The PDK used here is ASAP7 with modified .lib files: the timing, capacitance and power values were changed, while the .lef, .gds and wire RC files are unchanged. All results below are for the modified .lib, and differ from what the original PDK gives.

===== config.mk =====
export PLATFORM = asap7
export DESIGN_NAME = bounce_emulator
export DESIGN_NICKNAME = d
export VERILOG_FILES = /design/src/rtl/bounce_emulator.sv
export SDC_FILE = /design/constraint.sdc
export NUM_CORES = 1
export LEC_CHECK = 0
export BC_NLDM_LIB_FILES = /design/modified/asap7sc7p5t_AO_RVT_FF_nldm_211120.lib /design/modified/asap7sc7p5t_INVBUF_RVT_FF_nldm_220122.lib /design/modified/asap7sc7p5t_OA_RVT_FF_nldm_211120.lib /design/modified/asap7sc7p5t_SIMPLE_RVT_FF_nldm_211120.lib /design/modified/asap7sc7p5t_SEQ_RVT_FF_nldm_220123.lib
export BUFFER_PORTS_ARGS = -buffer_cell BUFx2_ASAP7_75t_R
export CAP_MARGIN = 40
export CORE_ASPECT_RATIO = 1.1
export CORE_UTILIZATION = 55
export CORNER = BC
export DETAILED_ROUTE_END_ITERATION = 8
export GPL_TIMING_DRIVEN = 0
export PLACE_DENSITY_LB_ADDON = 0.15
export SLEW_MARGIN = 40
export SYNTH_ARGS = -nofsm -noshare
export SYNTH_HDL_FRONTEND = slang
export SYNTH_SLANG_ARGS = --single-unit

===== constraint.sdc =====
# times in ps, capacitances in fF
create_clock -name clk -period 183 [get_ports clk]
set_clock_uncertainty 15 [all_clocks]
set_input_delay 36.6 -clock clk [delete_from_list [all_inputs] [get_ports clk]]
set_output_delay 36.6 -clock clk [all_outputs]
set_load 10 [all_outputs]

===== src/rtl/bounce_emulator.sv =====
// Emulates a bouncy mechanical contact: each change of the clean press level is
// replayed on x as a burst of pseudo-random glitches followed by a settle hold.
`timescale 1ns/1ps

module bounce_emulator #(
  parameter int unsigned DIV           = 1,
  parameter int unsigned BOUNCES       = 3,
  parameter int unsigned SETTLE_CYCLES = 64
) (
  input  logic clk,
  input  logic rst,
  input  logic press,
  output logic x,
  output logic busy,
  output logic done
);

  localparam int unsigned SEG_MAX  = 8 * DIV;
  localparam int unsigned SEGW     = $clog2(SEG_MAX + 1);
  localparam int unsigned SETW     = $clog2(SETTLE_CYCLES + 1);
  localparam logic [7:0]  SEED     = 8'hA5;
  localparam logic [SETW-1:0] SET_LOAD   = SETW'(SETTLE_CYCLES - 1);
  localparam logic [3:0]      PAIRS_LOAD = 4'(BOUNCES);

  typedef enum logic [1:0] {IDLE, BOUNCE, SETTLE} state_t;

  state_t          state;
  logic            settled;
  logic            target;
  logic [7:0]      lfsr;
  logic            lfsr_fb;
  logic [3:0]      pairs;
  logic [SEGW-1:0] seg_cnt;
  logic [SETW-1:0] set_cnt;
  logic [SEGW-1:0] seg_len_m1;

  // x^8+x^6+x^5+x^4+1, shifting towards the MSB
  assign lfsr_fb    = lfsr[7] ^ lfsr[5] ^ lfsr[4] ^ lfsr[3];
  // Segment counters count down to zero, so load one less than the length
  assign seg_len_m1 = SEGW'((32'(lfsr[2:0]) + 32'd1) * DIV - 32'd1);

  always_ff @(posedge clk or posedge rst) begin
    if (rst) lfsr <= SEED;
    else     lfsr <= {lfsr[6:0], lfsr_fb};
  end

  always_ff @(posedge clk or posedge rst) begin
    if (rst) begin
      state   <= IDLE;
      x       <= 1'b0;
      settled <= 1'b0;
      target  <= 1'b0;
      busy    <= 1'b0;
      done    <= 1'b0;
      pairs   <= 4'd0;
      seg_cnt <= '0;
      set_cnt <= '0;
    end else begin
      done <= 1'b0;
      case (state)
        IDLE: begin
          if (press != settled) begin
            target <= press;
            x      <= press;
            busy   <= 1'b1;
            pairs  <= PAIRS_LOAD;
            if (BOUNCES != 0) begin
              seg_cnt <= seg_len_m1;
              state   <= BOUNCE;
            end else begin
              set_cnt <= SET_LOAD;
              state   <= SETTLE;
            end
          end else begin
            x <= settled;
          end
        end
        BOUNCE: begin
          if (seg_cnt != '0) begin
            seg_cnt <= seg_cnt - SEGW'(1);
          end else begin
            x <= ~x;
            if (x == target) begin
              seg_cnt <= seg_len_m1;
            end else begin
              // Returning to target closes one glitch pair
              pairs <= pairs - 4'd1;
              if (pairs == 4'd1) begin
                set_cnt <= SET_LOAD;
                state   <= SETTLE;
              end else begin
                seg_cnt <= seg_len_m1;
              end
            end
          end
        end
        SETTLE: begin
          if (set_cnt != '0) begin
            set_cnt <= set_cnt - SETW'(1);
          end else begin
            settled <= target;
            done    <= 1'b1;
            busy    <= 1'b0;
            state   <= IDLE;
          end
        end
        default: state <= IDLE;
      endcase
    end
  end

endmodule

===== asap7_excerpts/config.mk =====
# Excerpt of asap7/config.mk
# The design's config.mk overrides what is set with ?=.
export DONT_USE_CELLS          = *x1p*_ASAP7* *xp*_ASAP7*
export DONT_USE_CELLS          += SDF* ICG*
export IO_PLACER_H             ?= M4
export IO_PLACER_V             ?= M5
export PLACE_DENSITY ?= 0.60
export MIN_ROUTING_LAYER       ?= M2
export MIN_CLK_ROUTING_LAYER   ?= M4
export MAX_ROUTING_LAYER       ?= M7

===== asap7_excerpts/tech.lef =====
# Excerpt of asap7/lef/asap7_tech_1x_201209.lef
LAYER M2
  TYPE ROUTING ;
  DIRECTION HORIZONTAL ;
  WIDTH 0.018 ;
  PITCH 0.045 0.036 ;
END M2
LAYER M3
  TYPE ROUTING ;
  DIRECTION VERTICAL ;
  PITCH 0.036 ;
  WIDTH 0.018 ;
END M3
LAYER M4
  TYPE ROUTING ;
  DIRECTION HORIZONTAL ;
  PITCH 0.048 ;
  WIDTH 0.024 ;
END M4
LAYER M5
  TYPE ROUTING ;
  DIRECTION VERTICAL ;
  PITCH 0.048 ;
  WIDTH 0.024 ;
END M5
LAYER M6
  TYPE ROUTING ;
  DIRECTION HORIZONTAL ;
  PITCH 0.064 ;
  WIDTH 0.032 ;
END M6
LAYER M7
  TYPE ROUTING ;
  DIRECTION VERTICAL ;
  PITCH 0.064 ;
  WIDTH 0.032 ;
  TYPE ROUTING ;
  DIRECTION VERTICAL ;
END M7
# Excerpt of asap7/lef/asap7sc7p5t_28_R_1x_220121a.lef
SITE asap7sc7p5t
  CLASS CORE ;
  SIZE 0.054 BY 0.270 ;
END asap7sc7p5t

===== asap7_excerpts/setRC.tcl =====
# Excerpt of asap7/setRC.tcl
# kohm/um and fF/um, for estimates until the routed wires are extracted.
set_layer_rc -layer M2 -resistance 4.62311E-02 -capacitance 1.84542E-01
set_layer_rc -layer M3 -resistance 3.63251E-02 -capacitance 1.53955E-01
set_layer_rc -layer M4 -resistance 2.03083E-02 -capacitance 1.89434E-01
set_layer_rc -layer M5 -resistance 1.93005E-02 -capacitance 1.71593E-01
set_layer_rc -layer M6 -resistance 1.18619E-02 -capacitance 1.76146E-01
set_layer_rc -layer M7 -resistance 1.25311E-02 -capacitance 1.47030E-01
set_wire_rc -signal -resistance 3.23151E-02 -capacitance 1.73323E-01
set_wire_rc -clock -resistance 5.13971E-02 -capacitance 1.44549E-01

===== asap7_excerpts/modified/cells.lib =====
/* modified .lib: these are not the original PDK's values */
/* Excerpt of the modified library that the flow read. Cells: for some kinds of gate, the type with
   the most instances after synthesis (run 1). Some cells of the worst setup path after synthesis
   (run 1) are included. Some of that path's arcs have their delay table, with only the index points
   near the path's slews and loads. Where several tables fit an arc's edges, the slowest sets its
   delay; tables that set no delay on this path are left out. The other tables are samples, cut to
   their first index points. All files have the units and conditions of the first. Other cells,
   attributes and tables are omitted. */
/* /design/modified/asap7sc7p5t_AO_RVT_FF_nldm_211120.lib (modified) */
library (asap7sc7p5t_AO_RVT_FF_nldm_211120) {
  delay_model : table_lookup;
  capacitive_load_unit (1,ff);
  leakage_power_unit : "1pW";
  time_unit : "1ps";
  voltage_unit : "1V";
  nom_voltage : 0.77;
  lu_table_template (delay_template_7x7_x1) {
    variable_1 : input_net_transition;
    variable_2 : total_output_net_capacitance;
  }
  power_lut_template (power_template_7x7_x1) {
    variable_1 : input_transition_time;
    variable_2 : total_output_net_capacitance;
  }
  cell (AO21x1_ASAP7_75t_R) {
    area : 0.08748;
    leakage_power () {
      value : 80.3748;
    }
    pin (Y) {
      direction : output;
      function : "(A1 * A2) + (B)";
      max_capacitance : 46.08;
      internal_power () {
        related_pin : "B";
        when : "(!A1 * !A2)";
        rise_power (power_template_7x7_x1) {
          index_1 ("5, 10");
          index_2 ("0.72, 1.44, 2.88");
          values ( \
            "0.107124, 0.112164, 0.116534", \
            "0.101981, 0.106127, 0.110651" \
          );
        }
      }
    }
    pin (A1) {
      direction : input;
      capacitance : 0.589008;
    }
    pin (A2) {
      direction : input;
      capacitance : 0.602464;
    }
    pin (B) {
      direction : input;
      capacitance : 0.60274;
    }
  }
  cell (AO22x2_ASAP7_75t_R) {
    area : 0.1458;
    pin (Y) {
      direction : output;
      function : "(A1 * A2) + (B1 * B2)";
      max_capacitance : 92.16;
      timing () {
        related_pin : "A2";
        timing_sense : positive_unate;
        timing_type : combinational;
        when : "(A1 * !B1 * !B2)";
        cell_rise (delay_template_7x7_x1) {
          index_1 ("5, 10, 20, 40");
          index_2 ("1.44, 2.88");
          values ( \
            "18.1897, 20.9551", \
            "19.7642, 22.5289", \
            "22.8866, 25.5965", \
            "27.6366, 30.4291" \
          );
        }
      }
    }
    pin (A1) {
      direction : input;
      capacitance : 0.544069;
    }
    pin (A2) {
      direction : input;
      capacitance : 0.591321;
    }
    pin (B1) {
      direction : input;
      capacitance : 0.578912;
    }
    pin (B2) {
      direction : input;
      capacitance : 0.616328;
    }
  }
}
/* /design/modified/asap7sc7p5t_INVBUF_RVT_FF_nldm_220122.lib (modified) */
library (asap7sc7p5t_INVBUF_RVT_FF_nldm_211120) {
  lu_table_template (delay_template_7x7_x1) {
    variable_1 : input_net_transition;
    variable_2 : total_output_net_capacitance;
  }
  power_lut_template (power_template_7x7_x1) {
    variable_1 : input_transition_time;
    variable_2 : total_output_net_capacitance;
  }
  cell (BUFx12f_ASAP7_75t_R) {
    area : 0.26244;
    pin (Y) {
      direction : output;
      function : "A";
      max_capacitance : 368.64;
      timing () {
        related_pin : "A";
        timing_sense : positive_unate;
        timing_type : combinational;
        cell_rise (delay_template_7x7_x1) {
          index_1 ("5, 10, 20, 40");
          index_2 ("5.76, 11.52");
          values ( \
            "15.5357, 17.9901", \
            "17.5429, 19.9919", \
            "20.8274, 23.3046", \
            "25.3286, 27.847" \
          );
        }
      }
    }
    pin (A) {
      direction : input;
      capacitance : 2.13343;
    }
  }
  cell (BUFx6f_ASAP7_75t_R) {
    area : 0.1458;
    leakage_power () {
      value : 373.13;
    }
    pin (Y) {
      direction : output;
      function : "A";
      max_capacitance : 184.32;
      timing () {
        related_pin : "A";
        timing_sense : positive_unate;
        timing_type : combinational;
        cell_rise (delay_template_7x7_x1) {
          index_1 ("10, 20");
          index_2 ("2.88, 5.76");
          values ( \
            "16.8369, 19.0678", \
            "20.1833, 22.4401" \
          );
        }
      }
    }
    pin (A) {
      direction : input;
      capacitance : 1.09319;
    }
  }
  cell (INVx1_ASAP7_75t_R) {
    area : 0.04374;
    leakage_power () {
      value : 39.1394;
    }
    pin (Y) {
      direction : output;
      function : "!A";
      max_capacitance : 46.08;
      timing () {
        related_pin : "A";
        timing_sense : negative_unate;
        timing_type : combinational;
        cell_rise (delay_template_7x7_x1) {
          index_1 ("5, 10, 20");
          index_2 ("0.72, 1.44, 2.88");
          values ( \
            "6.22915, 8.5977, 13.2357", \
            "8.00181, 10.6146, 15.2317", \
            "10.5105, 13.9811, 19.4499" \
          );
        }
      }
      internal_power () {
        related_pin : "A";
        rise_power (power_template_7x7_x1) {
          index_1 ("5, 10");
          index_2 ("0.72, 1.44, 2.88");
          values ( \
            "0.135819, 0.139881, 0.143214", \
            "0.130771, 0.133215, 0.13569" \
          );
        }
      }
    }
    pin (A) {
      direction : input;
      capacitance : 0.74525;
    }
  }
}
/* /design/modified/asap7sc7p5t_OA_RVT_FF_nldm_211120.lib (modified) */
library (asap7sc7p5t_OA_RVT_FF_nldm_211120) {
  lu_table_template (delay_template_7x7_x1) {
    variable_1 : input_net_transition;
    variable_2 : total_output_net_capacitance;
  }
  cell (OA211x2_ASAP7_75t_R) {
    area : 0.11664;
    pin (Y) {
      direction : output;
      function : "(A1 * B * C) + (A2 * B * C)";
      max_capacitance : 92.16;
      timing () {
        related_pin : "A2";
        timing_sense : positive_unate;
        timing_type : combinational;
        cell_rise (delay_template_7x7_x1) {
          index_1 ("5, 10");
          index_2 ("1.44, 2.88");
          values ( \
            "23.2607, 26.8339", \
            "24.7389, 28.2577" \
          );
        }
      }
    }
    pin (A1) {
      direction : input;
      capacitance : 0.622341;
    }
    pin (A2) {
      direction : input;
      capacitance : 0.655982;
    }
    pin (B) {
      direction : input;
      capacitance : 0.50257;
    }
    pin (C) {
      direction : input;
      capacitance : 0.51435;
    }
  }
  cell (OA21x2_ASAP7_75t_R) {
    area : 0.10206;
    leakage_power () {
      value : 124.313;
    }
    pin (Y) {
      direction : output;
      function : "(A1 * B) + (A2 * B)";
      max_capacitance : 92.16;
    }
    pin (A1) {
      direction : input;
      capacitance : 0.711111;
    }
    pin (A2) {
      direction : input;
      capacitance : 0.745763;
    }
    pin (B) {
      direction : input;
      capacitance : 0.731769;
    }
  }
}
/* /design/modified/asap7sc7p5t_SIMPLE_RVT_FF_nldm_211120.lib (modified) */
library (asap7sc7p5t_SIMPLE_RVT_FF_nldm_250407) {
  lu_table_template (delay_template_7x7) {
    variable_1 : input_net_transition;
    variable_2 : total_output_net_capacitance;
  }
  cell (AND2x2_ASAP7_75t_R) {
    area : 0.08748;
    cell_leakage_power : 98.7007;
    leakage_power () {
      value : 98.7007;
    }
    pin (Y) {
      direction : output;
      function : "(A * B)";
      max_capacitance : 92.16;
    }
    pin (A) {
      direction : input;
      capacitance : 0.486353;
    }
    pin (B) {
      direction : input;
      capacitance : 0.496229;
    }
  }
  cell (AND4x2_ASAP7_75t_R) {
    area : 0.11664;
    pin (Y) {
      direction : output;
      function : "(A * B * C * D)";
      max_capacitance : 92.16;
      timing () {
        related_pin : "A";
        timing_sense : positive_unate;
        timing_type : combinational;
        cell_rise (delay_template_7x7) {
          index_1 ("10, 20");
          index_2 ("2.88, 5.76, 11.52");
          values ( \
            "24.3301, 28.9101, 36.6351", \
            "26.5924, 31.1645, 38.8761" \
          );
        }
      }
    }
    pin (A) {
      direction : input;
      capacitance : 0.564889;
    }
    pin (B) {
      direction : input;
      capacitance : 0.527732;
    }
    pin (C) {
      direction : input;
      capacitance : 0.525776;
    }
    pin (D) {
      direction : input;
      capacitance : 0.541024;
    }
  }
  cell (AND5x2_ASAP7_75t_R) {
    area : 0.2916;
    pin (Y) {
      direction : output;
      function : "(A * B * C * D * E)";
      max_capacitance : 368.64;
      timing () {
        related_pin : "C";
        timing_sense : positive_unate;
        timing_type : combinational;
        cell_rise (delay_template_7x7) {
          index_1 ("10, 20");
          index_2 ("5.76, 11.52, 23.04");
          values ( \
            "30.5022, 38.301, 52.2117", \
            "31.9526, 39.7554, 53.6692" \
          );
        }
      }
    }
    pin (A) {
      direction : input;
      capacitance : 0.934502;
    }
    pin (B) {
      direction : input;
      capacitance : 0.893196;
    }
    pin (C) {
      direction : input;
      capacitance : 0.920535;
    }
    pin (D) {
      direction : input;
      capacitance : 0.891897;
    }
    pin (E) {
      direction : input;
      capacitance : 0.881818;
    }
  }
  cell (NAND2x1_ASAP7_75t_R) {
    area : 0.08748;
    cell_leakage_power : 100.771;
    leakage_power () {
      value : 100.771;
    }
    pin (Y) {
      direction : output;
      function : "(!A) + (!B)";
      max_capacitance : 46.08;
      timing () {
        related_pin : "A";
        timing_sense : negative_unate;
        timing_type : combinational;
        cell_rise (delay_template_7x7) {
          index_1 ("5, 10, 20");
          index_2 ("0.72, 1.44");
          values ( \
            "10.0039, 12.5868", \
            "12.1182, 14.7166", \
            "15.8596, 18.9513" \
          );
        }
      }
    }
    pin (A) {
      direction : input;
      capacitance : 0.949502;
    }
    pin (B) {
      direction : input;
      capacitance : 0.950884;
    }
  }
  cell (NOR2x1_ASAP7_75t_R) {
    area : 0.08748;
    cell_leakage_power : 32.111;
    leakage_power () {
      value : 32.111;
    }
    pin (Y) {
      direction : output;
      function : "(!A * !B)";
      max_capacitance : 46.08;
      timing () {
        related_pin : "A";
        timing_sense : negative_unate;
        timing_type : combinational;
        cell_rise (delay_template_7x7) {
          index_1 ("5, 10, 20");
          index_2 ("0.72, 1.44");
          values ( \
            "7.41358, 9.47765", \
            "8.74522, 10.8752", \
            "10.4608, 13.0003" \
          );
        }
      }
    }
    pin (A) {
      direction : input;
      capacitance : 1.04586;
    }
    pin (B) {
      direction : input;
      capacitance : 1.06002;
    }
  }
  cell (OR3x1_ASAP7_75t_R) {
    area : 0.08748;
    cell_leakage_power : 110.666;
    leakage_power () {
      value : 110.666;
    }
    pin (Y) {
      direction : output;
      function : "(A) + (B) + (C)";
      max_capacitance : 46.08;
      timing () {
        related_pin : "A";
        timing_sense : positive_unate;
        timing_type : combinational;
        cell_rise (delay_template_7x7) {
          index_1 ("5, 10, 20");
          index_2 ("0.72, 1.44, 2.88");
          values ( \
            "10.1852, 12.3074, 16.2851", \
            "11.62, 13.7449, 17.7303", \
            "13.5799, 15.7353, 19.7752" \
          );
        }
      }
    }
    pin (A) {
      direction : input;
      capacitance : 0.634084;
    }
    pin (B) {
      direction : input;
      capacitance : 0.594791;
    }
    pin (C) {
      direction : input;
      capacitance : 0.62688;
    }
  }
  cell (TIEHIx1_ASAP7_75t_R) {
    area : 0.04374;
    cell_leakage_power : 0.67458;
    leakage_power () {
      value : 0.67458;
    }
    pin (H) {
      direction : output;
      function : "1";
    }
  }
  cell (XNOR2x2_ASAP7_75t_R) {
    area : 0.16038;
    cell_leakage_power : 120.405;
    leakage_power () {
      value : 120.405;
    }
    pin (Y) {
      direction : output;
      function : "(A * B) + (!A * !B)";
      max_capacitance : 92.16;
      timing () {
        related_pin : "A";
        timing_sense : non_unate;
        timing_type : combinational;
        cell_rise (delay_template_7x7) {
          index_1 ("5, 10, 20");
          index_2 ("1.44, 2.88, 5.76");
          values ( \
            "23.8456, 26.4531, 31.1345", \
            "25.1743, 27.788, 32.4647", \
            "27.4998, 30.1102, 34.799" \
          );
        }
      }
    }
    pin (A) {
      direction : input;
      capacitance : 0.85497;
    }
    pin (B) {
      direction : input;
      capacitance : 0.801329;
    }
  }
}
/* /design/modified/asap7sc7p5t_SEQ_RVT_FF_nldm_220123.lib (modified) */
library (asap7sc7p5t_SEQ_RVT_FF_nldm_220123) {
  lu_table_template (delay_template_7x7) {
    variable_1 : input_net_transition;
    variable_2 : total_output_net_capacitance;
  }
  power_lut_template (passive_power_template_7x1) {
    variable_1 : input_transition_time;
  }
  cell (DFFASRHQNx1_ASAP7_75t_R) {
    area : 0.37908;
    leakage_power () {
      value : 200.205;
    }
    pin (QN) {
      direction : output;
      function : "IQN";
      max_capacitance : 46.08;
      timing () {
        related_pin : "CLK";
        timing_sense : non_unate;
        timing_type : rising_edge;
        cell_rise (delay_template_7x7) {
          index_1 ("5, 10");
          index_2 ("0.72, 1.44");
          values ( \
            "26.5996, 29.1426", \
            "27.6905, 30.2407" \
          );
        }
      }
    }
    pin (CLK) {
      direction : input;
      capacitance : 0.578625;
      internal_power () {
        when : "(!D * !RESETN * !SETN * !QN)";
        rise_power (passive_power_template_7x1) {
          index_1 ("5, 10");
          values ( \
            "0.39471, 0.388999" \
          );
        }
      }
    }
    pin (D) {
      direction : input;
      capacitance : 0.716943;
    }
    pin (RESETN) {
      direction : input;
      capacitance : 0.923345;
    }
    pin (SETN) {
      direction : input;
      capacitance : 1.33913;
    }
    ff (IQN,IQNN) {
      clear : "!SETN";
      clocked_on : "CLK";
      next_state : "!D";
      preset : "!RESETN";
    }
  }
}

(results with the modified .lib)
Word-level counts from Yosys, hierarchy flattened. Cells that the tools add are included.

Add/subtract/negate cells: 5. Equal/unequal tests: 12. Multiplexer cells: 28. Bitwise gates (word level): 5. Reduce and logical (&&, ||, !) cells: 14.

Operator list (count): 4-bit two-way mux (7); 7-bit two-way mux (4); 4-bit one-hot mux with 2 select lines (2); 7-bit one-hot mux with 2 select lines (1); 2-bit inequality test (second input constant) (6); 4-bit by 1-bit subtractor with 4-bit output (second input constant) (3); 2-bit two-way mux (5); 5-bit AND reduction (2); 7-bit nonzero test (1); 7-bit by 1-bit subtractor with 7-bit output (second input constant) (1); 1-bit two-way mux (6); 2-bit one-hot mux with 3 select lines (1); 2-bit AND reduction (3); 3-bit AND reduction (2); 2-bit nonzero test (3); 3-bit by 1-bit adder with 4-bit output (second input constant) (1); 4-bit by 1-bit == test with 1-bit output (second input constant) (1); 4-bit inequality test (second input constant) (1); 1-bit one-hot mux with 2 select lines (2); 4-bit AND reduction (1); 4-bit nonzero test (1); 1-bit XOR (3); 2-bit by 1-bit == test with 1-bit output (second input constant) (1); 2-bit == test (second input constant) (1); 4 further kinds (5).

Flip-flop bits (word level): 30. Output and inout bits: 3.

Logic depth before layout (Yosys ltp). Gate-level depths: netlist (run 1).

Word-level depth: 6. Mapped depth: 6.

Worst setup path after synthesis (run 1). OpenSTA, ideal clock, no wires.

Path kind: flip-flop to flip-flop. From: register seg_cnt[0]. To: register set_cnt[2]. Data arrival time: 165.0 ps. Required time: 157.2 ps. Path slack: -7.8 ps. Cell stages (with the launch flop): 7. Path buffers: 2. Clock period less this slack: 190.8 ps. Path through: DFFASRHQNx1 > BUFx6f > AND4x2 > AND5x2 > AO22x2 > BUFx12f > OA211x2.

Longest elaborated chain between the ends: 3.

RTL lines: start: declaration (line 33) `logic [SEGW-1:0] seg_cnt;`; start signal: assignment (line 68) `seg_cnt <= seg_len_m1;`; start signal: assignment (line 80) `seg_cnt <= seg_cnt - SEGW'(1);`; start signal: assignment (line 84) `seg_cnt <= seg_len_m1;`; 4-bit nonzero test (line 79) `if (seg_cnt != '0) begin`; 2-bit inequality test (no source line); 5-bit AND reduction (no source line); end signal: assignment (line 99) `set_cnt <= set_cnt - SETW'(1);`; end: declaration (line 34) `logic [SETW-1:0] set_cnt;`.

No other way between the ends. A chain may end at the register's enable or synchronous reset.

Worst setup path in the final report (run 1).
From: register x. To: register seg_cnt[2].

Longest elaborated chain between the ends: 4. Elaborated cells between the ends (all ways): 6.

RTL lines: start: declaration (line 13) `output logic x,`; start signal: assignment (line 64) `x <= press;`; start signal: assignment (line 75) `x <= settled;`; start signal: assignment (line 82) `x <= ~x;`; 1-bit == test (*) (line 83) `if (x == target) begin`; 4-bit two-way mux (line 83); 4-bit two-way mux (line 79); 4-bit one-hot mux with 2 select lines (line 60) `case (state)`.

Mark *: on every way between the ends. The rest lies on a longest branch, timed or not.

Cells and area after synthesis (run 1), for the excerpt's cell types.
Cells by type: DFFASRHQNx1 (count 30, area of all instances 11.372 sq um); INVx1 (count 25, area of all instances 1.094 sq um); AO21x1 (count 9, area of all instances 0.787 sq um); AND2x2 (count 8, area of all instances 0.700 sq um); NAND2x1 (count 6, area of all instances 0.525 sq um); OR3x1 (count 6, area of all instances 0.525 sq um); OA21x2 (count 5, area of all instances 0.510 sq um); BUFx6f (count 4, area of all instances 0.583 sq um); OA211x2 (count 4, area of all instances 0.467 sq um); XNOR2x2 (count 3, area of all instances 0.481 sq um); AND5x2 (count 1, area of all instances 0.292 sq um); BUFx12f (count 1, area of all instances 0.262 sq um); AO22x2 (count 1, area of all instances 0.146 sq um); AND4x2 (count 1, area of all instances 0.117 sq um); NOR2x1 (count 1, area of all instances 0.087 sq um); TIEHIx1 (count 1, area of all instances 0.044 sq um); types not in the excerpt (19) (count 42, area of all instances 5.205 sq um); total (count 148, area of all instances 23.197 sq um).

Slew, load and delay along the worst setup path after synthesis (run 1). OpenSTA, ideal clock, no wires.

Path kind: flip-flop to flip-flop. Launch clock arrival: 0.0 ps.

Arcs: DFFASRHQNx1 (timing arc CLK to QN, edges rise to rise, slew at the input 0.0 ps, fanout 1, output load 1.09 fF, cell delay 26.8 ps, arrival at the output 26.8 ps); BUFx6f (timing arc A to Y, edges rise to rise, slew at the input 11.5 ps, fanout 8, output load 4.80 fF, cell delay 18.8 ps, arrival at the output 45.7 ps); AND4x2 (timing arc A to Y, edges rise to rise, slew at the input 10.9 ps, fanout 4, output load 3.04 fF, cell delay 24.8 ps, arrival at the output 70.4 ps); AND5x2 (timing arc C to Y, edges rise to rise, slew at the input 14.7 ps, fanout 6, output load 4.69 fF, cell delay 29.7 ps, arrival at the output 100.2 ps); AO22x2 (timing arc A2 to Y, edges rise to rise, slew at the input 18.6 ps, fanout 1, output load 2.13 fF, cell delay 23.8 ps, arrival at the output 123.9 ps); BUFx12f (timing arc A to Y, edges rise to rise, slew at the input 12.1 ps, fanout 8, output load 5.86 fF, cell delay 18.3 ps, arrival at the output 142.2 ps); OA211x2 (timing arc A2 to Y, edges rise to rise, slew at the input 9.5 ps, fanout 1, output load 0.72 fF, cell delay 22.8 ps, arrival at the output 165.0 ps).

Data arrival time: 165.0 ps. Required time: 157.2 ps. Path slack: -7.8 ps.

(results with the modified .lib)
==> run summary, run 1 <==
In this run the worst hold path is classified as flop to flop. For the post-detailed-route count of antenna-violating nets, the log shows 0. The final hold violation count was 0; the via density per instance was 6.14. Before antenna repair, the detailed router went through 3 iterations. The initialized floorplan defines 24 standard-cell rows. Setup repair after global routing could not meet its margin everywhere. The tools report the buffer type at the clock tree root as BUFx2_ASAP7_75t_R. The congestion estimate from routability-driven global placement came to 0.505.

The register area share after synthesis came out at 49.0%. The mapped netlist covers 23.2 um2. In this run, the number of DRC markers left after iteration 0 of detailed routing was 74.

The wire length on M3 was 217 um; the overall die area was 72.2 um2. The latest clock arrival within the worst-skew pair came out at 49 ps. The total global routing overflow was 0; the total power per unit cell area was 11,600 mW/mm2.

The kind of end point of the critical path was a flop. The floorplan step set the die width to 8.19 um. The number of global-route vias before repair came out at 1,494.

Counting cells, the worst reg-to-reg path comes to 6. Setup slack on the worst reg-to-reg path comes out at 0.6 ps. The setup path with the least slack is of type flop to flop. The routed design uses 28 um of M4 wire. The transition time of the tightest slew-check pin is 132 ps, and the maximum level of the CTS H-tree is 2.

In this run, distinct cell masters in the synthesized netlist total 35. The worst-case IR drop observed on VDD is 3.83 mV. The synthesized design contains 30 register bits. Of all nets on the critical path, the largest fanout is 3. 6 I/O pins were placed.

The endpoint identified for the worst register-to-register timing path is seg_cnt[2]$_DFFE_PP0P_. The run finished with clean final reports. Timing would allow up to 5480 MHz. The routed length on M2 was 134 um. Entering global routing, the biggest net connects 31 pins. Post-detailed-route DRC marker count: 0. The worst setup path endpoint is seg_cnt[2]$_DFFE_PP0P_.

For the final number of max-transition violations, the log shows 0. Wires add up to 388 um. TritonCTS built the clock tree. Cells with a size suffix above 1 make up 37.1% of the layout. The run gives 0 as the total inserted antenna cells. Among all flip-flop cells after synthesis, the most frequent one is DFFASRHQNx1_ASAP7_75t_R. For the worst setup path, the data required time is 212 ps. Data arrives at the worst endpoint at 212 ps.

Number of max-cap violations: 0. The startpoint identified for the worst hold timing path is lfsr[6]$_DFF_PP0_. The mean area per synthesized cell was 0.157 um2.

Detailed placement finished with a half-perimeter wire length of 263 um. Counting I/O delays and the setup requirement, the final critical path takes 182 ps. The startpoint of the worst-slack reg-to-reg timing path is x$_DFFE_PP0P_. The area growth from synthesis to final layout is 24.8%. For the count of synthesis-stage warnings from yosys, the log shows 1. The worst setup path is launched from a flop.

In this run, CTS created clock tree buffers numbering 5. For this run, the total global-route usage over all layers was measured as 7.14%. The portion of the clock cycle consumed by the worst path in the final layout came out at 99.7%.

Across all layers, the routed design uses 1,602 vias. Synthesis produced 148 cells. The post-place instance area was 26.2 um2; the number of input and output port buffers inserted was 5.

The first global-routing pass estimated 644 um of wire. After clock tree synthesis, the clock-pin slew on the worst setup and hold paths is 29 ps. For the total core area, the log shows 39.9 um2. Setup violations remaining at the end of the flow were counted as 0. The async set or reset register ratio after synthesis came out at 100%. Clock sink total: 30. The final hold slack is 5.76 ps, and the remaining max-slew budget at the tightest pin is 58.7%.

Dividing the detail-routed wire length by the instance count gives 1.49 um. The net count of the finished layout is 216. The initial utilization of the core area, before any placement, comes to 58.2%. The die height came out at 8.81 um. The critical path starts at x$_DFFE_PP0P_. The final cell area excluding filler cells was 29.0 um2; the leakage power figure was 21.5 nW. The clock passes through at most 2 buffers.
## layout by cell type (no fill, tap or decap), drive strengths merged
| cell type | netlist | routed |
|---|---|---|
| TIEHI | 1 | 30 |
| OR3 | 8 | 8 |
| AOI22 | 1 | 1 |
| AND5 | 4 | 4 |
| OA22 | 1 | 1 |
| AO21 | 9 | 9 |
| OAI21 | 3 | 3 |
| AND4 | 2 | 2 |
| AOI221 | 1 | 1 |
| BUF | 6 | 42 |
| NOR2 | 1 | 1 |
| NAND2 | 8 | 8 |
| AND2 | 8 | 8 |
| OAI22 | 3 | 3 |
| AO32 | 3 | 3 |
| OA21 | 5 | 5 |
| OA211 | 4 | 4 |
| AND3 | 6 | 6 |
| NAND3 | 2 | 2 |
| XOR2 | 3 | 3 |
| XNOR2 | 3 | 3 |
| DFFASRHQN | 30 | 30 |
| AO33 | 1 | 1 |
| OR2 | 1 | 1 |
| AO22 | 1 | 1 |
| AOI211 | 1 | 1 |
| INV | 26 | 26 |
| AOI21 | 6 | 6 |
## logic make-up after synthesis
| logic type | count (synthesis) | synth area share [%] |
|---|---|---|
| buffers and inverters | 32 | 8.93 |
| AO/OA/AOI/OAI | 39 | 19.7 |
| other | 1 | 0.189 |
| flip-flops | 30 | 49.0 |
| XOR/XNOR | 6 | 4.15 |
| AND/OR/NAND/NOR | 40 | 18.0 |
## per-layer routing
layer	share of wire (%)	GRT usage, %
M2	35	14.2
M3	56	15.4
M4	7.2	2.70
M5	2.1	2.46
M6	0	0
M7	0	0
## sequential cells by signal, indices dropped and copies added, names as in the netlist, 2 cells and up
name and cells:
pairs 4, set_cnt 7, state 2, seg_cnt 4, lfsr 8
## cell type report
class	instances	area, um2
plain buffers	2	0.292
clock buffers	7	0.598
fillers	197	10.9
inverters	26	1.20
multi-input cells	85	9.72
flip-flops and latches	30	11.4
well taps	48	1.40
tie cells	30	1.31
repair buffers	33	3.06
## worst min path at each step
stage	cells after the start	endpoint	slack, ps
after global routing	1	lfsr[7]$_DFF_PP1_	7
final	1	lfsr[7]$_DFF_PP1_	6
after detailed placement	1	lfsr[7]$_DFF_PP1_	11
after global placement	1	lfsr[7]$_DFF_PP1_	10
after floorplan	1	lfsr[7]$_DFF_PP1_	10
after CTS	2	target$_DFFE_PP0P_	0.8
## per-stage QoR
step / power [mW] / utilization, % / worst slack [ps] / cells / TNS (ps)
after floorplan: 0.192 / - / -3.88 / 177 / -9.25
after global placement: 0.194 / 65.8 / -13.6 / 230 / -102
after detailed placement: 0.194 / 65.8 / -11.8 / 230 / -62.4
after CTS: 0.337 / 69.2 / 0.250 / 246 / 0
after global routing: 0.346 / 72.6 / -1.82 / 261 / -5.12
final: 0.336 / 72.6 / 0.588 / 261 / 0
## worst max-delay path, stage by stage, from the launching register on
cell	delay (ps)
DFFASRHQNx1_ASAP7_75t_R	37
XOR2x2_ASAP7_75t_R	32
AND5x2_ASAP7_75t_R	23
BUFx6f_ASAP7_75t_R	18
OAI21x1_ASAP7_75t_R	13
BUFx6f_ASAP7_75t_R	23
AO21x1_ASAP7_75t_R	16
## what timing repair did
action,4_1_cts,5_1_grt
endpoints found under the hold margin,0,1
resized for setup,5,4
setup buffers,12,15
endpoints found under the setup margin,9,10
hold buffers,0,1
pin swaps,6,3
## where the power goes
part	switching, mW	total (mW)	internal (mW)
clock network	0.0831	0.147	0.0634
logic	0.0134	0.0152	0.00182
registers	0	0.174	0.174
total	0.0965	0.336	0.239
## Yosys cell counts, types with 2 or more instances
cell type,count,area [um2]
XOR2x2_ASAP7_75t_R,3,0.481
AND5x1_ASAP7_75t_R,3,0.350
OAI21x1_ASAP7_75t_R,3,0.350
NAND2x1_ASAP7_75t_R,6,0.525
AO32x1_ASAP7_75t_R,3,0.350
OA21x2_ASAP7_75t_R,5,0.510
AND3x1_ASAP7_75t_R,6,0.525
AOI21x1_ASAP7_75t_R,6,0.700
INVx1_ASAP7_75t_R,25,1.09
OA211x2_ASAP7_75t_R,4,0.467
BUFx6f_ASAP7_75t_R,4,0.583
DFFASRHQNx1_ASAP7_75t_R,30,11.4
OR3x4_ASAP7_75t_R,2,0.262
OR3x1_ASAP7_75t_R,6,0.525
NAND2x2_ASAP7_75t_R,2,0.292
NAND3x1_ASAP7_75t_R,2,0.321
XNOR2x2_ASAP7_75t_R,3,0.481
OAI22x1_ASAP7_75t_R,3,0.437
AO21x1_ASAP7_75t_R,9,0.787
AND2x2_ASAP7_75t_R,8,0.700
(Power assumes the default switching activity.)
==> run 2, diff against run 1 <==
--- a/config.mk
+++ b/config.mk
@@ -9,6 +9,7 @@
 export BUFFER_PORTS_ARGS = -buffer_cell BUFx2_ASAP7_75t_R
 export CAP_MARGIN = 40
 export CORE_ASPECT_RATIO = 1.1
+export CORE_MARGIN = 1.5
 export CORE_UTILIZATION = 55
 export CORNER = BC
 export DETAILED_ROUTE_END_ITERATION = 8
(results with the modified .lib)
==> run 2 against run 1 <==
The flow now finishes with violations (setup timing). Total power is 16% higher. Clock power up 36%. Die area up 25%. Critical path depth did not move. Non-clock buffer count down 7. Routed wire length down 1.0%. Register-to-register slack about the same. Sequential power barely moved. Hold slack better by 5.0 ps. Largest cell class unchanged. Largest power group is now clock. Highest routed layer unchanged.
==> run summary, run 2 (synthesized netlist as in run 1, its figures left out) <==
The worst setup slack after placement was -11.8 ps (+0.0142 ps); the portion of the clock cycle consumed by the worst path in the final layout was 100% (+0.64 points). Ranked by flip-flop count, first place goes to lfsr. Data arrival time at the worst-slack endpoint: 210 ps (-2 ps). Setup repair after global routing could not meet its margin everywhere.

The final-report setup violation count was 2 (+2); the worst vdd rail ir drop was 4.13 mV (+7.8%). The area growth from synthesis to final layout is 24.8% (about the same), and the timing-limited maximum frequency is 5450 MHz (-0.64%). The deepest clock path buffer count is 2 (unchanged). The proportion of layout cells with a drive suffix above 1 is 35.6% (-1.5 points). The number of global-route vias before repair is 1,426 (-4.6%), and the combined global-route utilization of all metal layers is 5.18% (-2.0 points). The tools report the CTS buffer count as 5 (unchanged). The routed wire length came out at 384 um (-1.0%). The minimum period implied by the final worst setup slack came out at 184 ps (+1.17 ps). The startpoint identified for the worst register-to-register timing path is seg_cnt[2]$_DFFE_PP0P_.

Class of the most critical setup path: flop to flop. TritonCTS built the clock tree. The clock-pin slew of the registers on the worst-case setup and hold paths is 32 ps (+4 ps), and the final hold slack is 10.7 ps (+4.96 ps). The required time at the endpoint of the critical path was 210 ps (-3 ps); the routed length per instance was 1.50 um (+0.90%). The post-detailed-route count of antenna-violating nets was 0 (unchanged). The post-layout instance count excluding filler cells is 256 (-1.9%).

The logs give 11.4 um2 (unchanged) for the flip-flop and latch area and 21.1 nW (-1.8%) for the leakage power figure. Leaving out fill and tap cells, the most frequent cells in the layout are DFFASRHQNx1_ASAP7_75t_R, TIEHIx1_ASAP7_75t_R, INVx1_ASAP7_75t_R, BUFx3_ASAP7_75t_R. The number of input and output port buffers inserted was 5 (unchanged). For the total of fill cells in the finished design, the log shows 197 (unchanged). The worst hold path begins at lfsr[6]$_DFF_PP0_. The run gives 58.8% (+0.18 points) as the remaining max-slew budget at the tightest pin.

The post-detailed-route DRC marker count was 0 (unchanged); the flip-flop count of the largest register after layout was 8 (unchanged). The final core utilization was 72.6% (about the same); the maximum fanout along the worst path was 5 (+2). The logs give 0 (unchanged) for the final hold violation count and 0 (unchanged) for the final number of max-transition violations. The tools report the launching element type of the critical path as a flop.

The half-perimeter wire length after placement came out at 257 um (-2.4%). The run gives 4 (+1) as the detailed-routing iteration count for the pre-antenna-repair pass. The horizontal die dimension was 9.19 um (+12%).

The run gives 58.2% (unchanged) as the starting density of the core. The worst setup path is captured at a flop. The run gives 30 (unchanged) as the clock sink total. Walking the worst path, the cells encountered are AND4x2 > AND5x2 > BUFx6f > OAI21x1 > BUFx6f > AOI21x1. The final reports fail on setup timing. The number of nets in the finished design is 210 (-2.8%). The total global routing overflow is 0 (unchanged), and the global-route wire length before repair is 608 um (-5.6%).

The latest clock arrival within the worst-skew pair was 50 ps (+2 ps). The delay of the slowest critical-path stage works out to 40 ps (+3 ps). In the final layout, the registers with the most flip-flops are lfsr: 8 flops, set_cnt: 7 flops. The cell total after placement was 230 (unchanged); the via density per instance was 6.07 (-1.1%).

The smallest setup slack after layout was -0.581 ps (-1.17 ps). The tools report the internal reg-to-reg setup slack as -0.6 ps (about the same). Largest net degree at the start of global routing: 31 (unchanged).

The total inserted antenna cells was 0 (unchanged). The run finished, with violations left. The final estimated routing congestion in global placement is 0.507 (+0.50%). The tree is rooted in a BUFx2_ASAP7_75t_R. The number of I/O pins is 6 (unchanged). Master of the slowest instance on the critical path: DFFASRHQNx1_ASAP7_75t_R. The routed via count is 1,554 (-3.0%), and the area used by multi-input combinational logic is 9.87 um2 (+1.5%). The tools report the initial detailed-routing violation count as 30 (-59%). Counting stages on the worst path, the most repeated cell is BUFx6f_ASAP7_75t_R. The maximum level of the CTS H-tree is 2 (unchanged), and the transition time of the tightest slew-check pin is 132 ps (-0.585 ps).

The die height was 9.81 um (+11%). For the number of max-cap violations, the log shows 0 (unchanged). In this run the worst setup path begins at seg_cnt[2]$_DFFE_PP0P_. The path class of the tightest hold or removal check is flop to flop.

Overall die area: 90.2 um2 (+25%). The total core area is 39.9 um2 (unchanged). The total power per unit cell area is 13,400 mW/mm2 (+16%).

The row count came out at 24 (unchanged).
run 2: cell count changes in the layout (fill, tap and decap cells not counted), sizes merged:
cell,previous run,this run
BUF,42,34
INV,26,28
NAND2,8,9
run 2: worst paths after layout:
kind,endpoint,cells past startpoint
setup / recovery,seg_cnt[3]$_DFFE_PP0P_,6
hold / removal,lfsr[7]$_DFF_PP1_,1
setup reg to reg,seg_cnt[3]$_DFFE_PP0P_,6
hold reg to reg,lfsr[7]$_DFF_PP1_,1
max in group asynchronous,lfsr[5]$_DFF_PP1_,2
min in group asynchronous,busy$_DFFE_PP0P_,2
run 2: per-stage QoR:
step                TNS (ps)  instance area, um2  power, mW
detailed placement     -61.9                26.2      0.194
floorplan              -9.25                24.5      0.192
CTS                        0                27.8      0.391
finish                -0.627                28.9      0.389
global route           -7.59                28.9      0.400
global placement        -102                26.2      0.194
run 2: layout make-up:
| cell class | instances | area share [%] |
|---|---|---|
| clock inverter | 2 | 0.403 |
| timing repair buffer | 25 | 8.46 |
| buffer | 3 | 1.51 |
| tie | 30 | 4.53 |
| sequential | 30 | 39.3 |
| clock buffer | 6 | 2.77 |
| tap | 48 | 4.84 |
| multi-input combinational | 86 | 34.1 |
| inverter | 26 | 4.08 |
run 2: repair_timing:
item                                    CTS  global route
setup buffers                             9            10
gates cloned                              0             1
endpoints found under the hold margin     1             0
endpoints found under the setup margin   10             5
gates resized for setup                   7             5
hold buffers                              1             0
pin swaps                                 8             2
run 2: metal layers:
metal | GRT usage, % | routed length, um
M4 | 1.64 | 23
M3 | 11.1 | 216
M5 | 2.02 | 5
M6 | 0 | 0
M2 | 10.4 | 139
M7 | 0 | 0
run 2: power breakdown:
group          internal, mW  total (mW)  leakage, nW  switching [mW]
Combinational       0.00185      0.0152         16.8          0.0133
Sequential            0.174       0.174         3.33               0
Clock                 0.104       0.200         1.04          0.0956
Total                 0.280       0.389         21.1           0.109
run 2: critical path: cells and delay by family (launching register included):
kind                   cells  cell delay [ps]
AO/OA/AOI/OAI              2               23
AND/OR/NAND/NOR            2               56
buffers and inverters      2               41
flip-flops                 1               40
==> run 3, diff against run 2 <==
--- a/config.mk
+++ b/config.mk
@@ -15,6 +15,7 @@
 export DETAILED_ROUTE_END_ITERATION = 8
 export GPL_TIMING_DRIVEN = 0
 export PLACE_DENSITY_LB_ADDON = 0.15
+export RECOVER_POWER = 100
 export SLEW_MARGIN = 40
 export SYNTH_ARGS = -nofsm -noshare
 export SYNTH_HDL_FRONTEND = slang
(results with the modified .lib)
==> run 3 against run 2 <==
Largest power group unchanged. First-iteration DRC count did not move. Critical path depth did not move. Critical endpoint unchanged. Clock power barely moved. Non-clock buffer count did not move. Maximum frequency rose by 0.15%. Via count rose by 0.19%. Worst setup slack improved by 0.27 ps. The flow still finishes with violations (setup timing). Critical path type unchanged. Die area did not move. Total power barely moved. Global-route usage did not move.
==> run summary, run 3 (synthesized netlist as in run 1, its figures left out) <==
The flow ran to the end, but the final reports show violations. The final reports fail on setup timing. The launching element type of the critical path is a flop.

Ranked by flip-flop count, first place goes to lfsr. The fraction of power consumed by the clock network came out at 51.3% (about the same). The number of I/O pins is 6 (unchanged). In this run the worst hold path is classified as flop to flop. The clock sink total was 30 (unchanged); the routed via count was 1,557 (+0.19%). The logs give 4.00 mV (-3.1%) for the worst vdd rail ir drop and 10.7 ps (unchanged) for the final hold slack. The logs give 385 um (+0.26%) for the routed wire length and 44.8% (about the same) for the sequential group share of total power. The starting density of the core is 58.2% (unchanged), and the flip-flop count of the largest register after layout is 8 (unchanged).

The horizontal die dimension was 9.19 um (unchanged); the total power per unit cell area was 13,500 mW/mm2 (+0.12%). For the latest clock arrival within the worst-skew pair, the log shows 50 ps (about the same). The total global routing overflow is 0 (unchanged). The startpoint of the worst-slack reg-to-reg timing path was seg_cnt[2]$_DFFE_PP0P_. The logs give 2 (unchanged) for the deepest clock path buffer count and 0.507 (unchanged) for the final estimated routing congestion in global placement. For the global-route wire length before repair, the log shows 608 um (unchanged). The tools report the maximum level of the CTS H-tree as 2 (unchanged). TritonCTS built the clock tree.

The library cells used most frequently in the layout, excluding fill and tap cells, are DFFASRHQNx1_ASAP7_75t_R, TIEHIx1_ASAP7_75t_R, INVx1_ASAP7_75t_R, BUFx3_ASAP7_75t_R, BUFx2_ASAP7_75t_R. The minimum period implied by the final worst setup slack works out to 183 ps (-0.269 ps). Power share of the combinational group: 3.9% (about the same). For the leakage power figure, the log shows 21.1 nW (-0.45%). The area growth from synthesis to final layout was 24.6%; the number of cells traversed by the worst register-to-register path was 6 (unchanged). Start point of the critical path: seg_cnt[2]$_DFFE_PP0P_.

The hold path depth is 1 (unchanged), and the smallest setup slack after layout is -0.312 ps (+0.269 ps). Switching part of the total power: 28.0% (-0.032 points). The tools report the detailed-routing iteration count for the pre-antenna-repair pass as 4 (unchanged). The required time at the endpoint of the critical path was 210 ps (about the same).

The number of nets in the finished design is 210 (unchanged). The total of fill cells in the finished design came out at 198 (+0.51%). For the CTS buffer count, the log shows 5 (unchanged). The tools report the initial detailed-routing violation count as 30 (unchanged).

Combined global-route utilization of all metal layers: 5.18% (unchanged). The kind of end point of the critical path was a flop. The maximum fanout along the worst path is 5 (unchanged), and the net switching power is 0.109 mW (-0.10%). Setup repair after global routing could not meet its margin everywhere. The post-detailed-route count of antenna-violating nets came out at 0 (unchanged).

The final hold violation count was 0 (unchanged); the routed length per instance was 1.50 um (+0.26%). The final number of max-transition violations was 0 (unchanged); the number of max-cap violations was 0 (unchanged). The via density per instance was 6.08 (+0.19%); the row count was 24 (unchanged). The largest net degree at the start of global routing was 31 (unchanged). Number of global-route vias before repair: 1,426 (unchanged). The clock-pin slew of the registers on the worst-case setup and hold paths was 32 ps (about the same). For the data arrival time at the worst-slack endpoint, the log shows 210 ps (about the same).

The largest registers in the layout are lfsr: 8 flops, set_cnt: 7 flops. The number of input and output port buffers inserted is 5 (unchanged), and the portion of the clock cycle consumed by the worst path in the final layout is 100% (-0.15 points). The run gives 1 (-1) as the final-report setup violation count.

Die height: 9.81 um (unchanged). For the post-detailed-route DRC marker count, the log shows 0 (unchanged). The transition time of the tightest slew-check pin was 258 ps (+126 ps). The half-perimeter wire length after placement was 257 um (unchanged); the timing-limited maximum frequency was 5460 MHz (+0.15%).

The overall die area is 90.2 um2 (unchanged), and the total inserted antenna cells is 0 (unchanged). The proportion of layout cells with a drive suffix above 1 is 35.1% (-0.48 points), and the worst setup slack after placement is -11.8 ps (unchanged). In this run the clock root is driven by a BUFx2_ASAP7_75t_R.

The logs give 19.5% (-39 points) for the remaining max-slew budget at the tightest pin and 39.9 um2 (unchanged) for the total core area. The tools report the power after layout as 0.389 mW (about the same). Class of the most critical setup path: flop to flop. The tools report the cell internal power dissipation as 0.280 mW (about the same). The tools report the beginning of the worst hold path as lfsr[6]$_DFF_PP0_.
==> run 3: changes by cell type in the layout (fill, tap and decap cells not counted) <==
cell	before	now
BUFx2_ASAP7_75t_R	9	10
INVx2_ASAP7_75t_R	5	4
INVx1_ASAP7_75t_R	23	24
BUFx3_ASAP7_75t_R	15	14
==> run 3: worst paths after layout <==
kind                                           to  slack (ps)
max reg2reg                seg_cnt[3]$_DFFE_PP0P_        -0.3
max in group asynchronous       lfsr[5]$_DFF_PP1_          38
min reg2reg                     lfsr[7]$_DFF_PP1_          11
min in group asynchronous        busy$_DFFE_PP0P_          52
min                             lfsr[7]$_DFF_PP1_          11
max                        seg_cnt[3]$_DFFE_PP0P_        -0.3
==> run 3: power by group through the flow <==
| stage | clock [mW] | sequential, mW | combinational, mW |
|---|---|---|---|
| final | 0.200 | 0.174 | 0.0150 |
| after CTS | 0.202 | 0.174 | 0.0149 |
| after detailed placement | 0 | 0.180 | 0.0144 |
| after global routing | 0.210 | 0.174 | 0.0160 |
| after floorplan | 0 | 0.180 | 0.0123 |
| after global placement | 0 | 0.180 | 0.0142 |
==> run 3: cell type report <==
class                   count  area [um2]  area share [%]
well taps                  48        1.40            4.84
plain buffers               3       0.437            1.51
clock buffers               6       0.802            2.77
repair buffers             25        2.43            8.42
multi-input cells          86        9.87            34.1
clock inverters             2       0.117           0.403
tie cells                  30        1.31            4.54
flip-flops and latches     30        11.4            39.3
inverters                  26        1.17            4.03
==> run 3: metrics by stage <==
stage / TNS [ps] / util (%) / std cells / area (um2)
2_1_floorplan: -9.25 / - / 177 / 24.5
6_report: -0.312 / 72.5 / 256 / 28.9
3_3_place_gp: -102 / 65.8 / 230 / 26.2
3_5_place_dp: -61.9 / 65.8 / 230 / 26.2
5_1_grt: -7.59 / 72.5 / 256 / 28.9
4_1_cts: 0 / 69.6 / 245 / 27.8
==> run 3: worst max-delay path: stages, from the launching register on <==
cell	delay (ps)
DFFASRHQNx1_ASAP7_75t_R	40
AND4x2_ASAP7_75t_R	27
AND5x2_ASAP7_75t_R	29
BUFx6f_ASAP7_75t_R	18
OAI21x1_ASAP7_75t_R	14
BUFx6f_ASAP7_75t_R	23
AOI21x1_ASAP7_75t_R	8
==> run 3: metal layers <==
metal / wire length [um] / GRT usage (%) / vias to the layer above
M7: 0 / 0 / -
M1: - / - / 592
M6: 0 / 0 / 0
M4: 23 / 1.64 / 11
M5: 5 / 2.02 / 0
M2: 139 / 10.4 / 889
M3: 216 / 11.1 / 65
==> run 3: what timing repair did <==
item,in CTS,in global routing
pin swaps,8,2
hold endpoints to repair,1,0
gates resized for setup,7,5
endpoints found under the setup margin,10,5
setup buffers,9,10
cloned,0,1
hold buffers,1,0
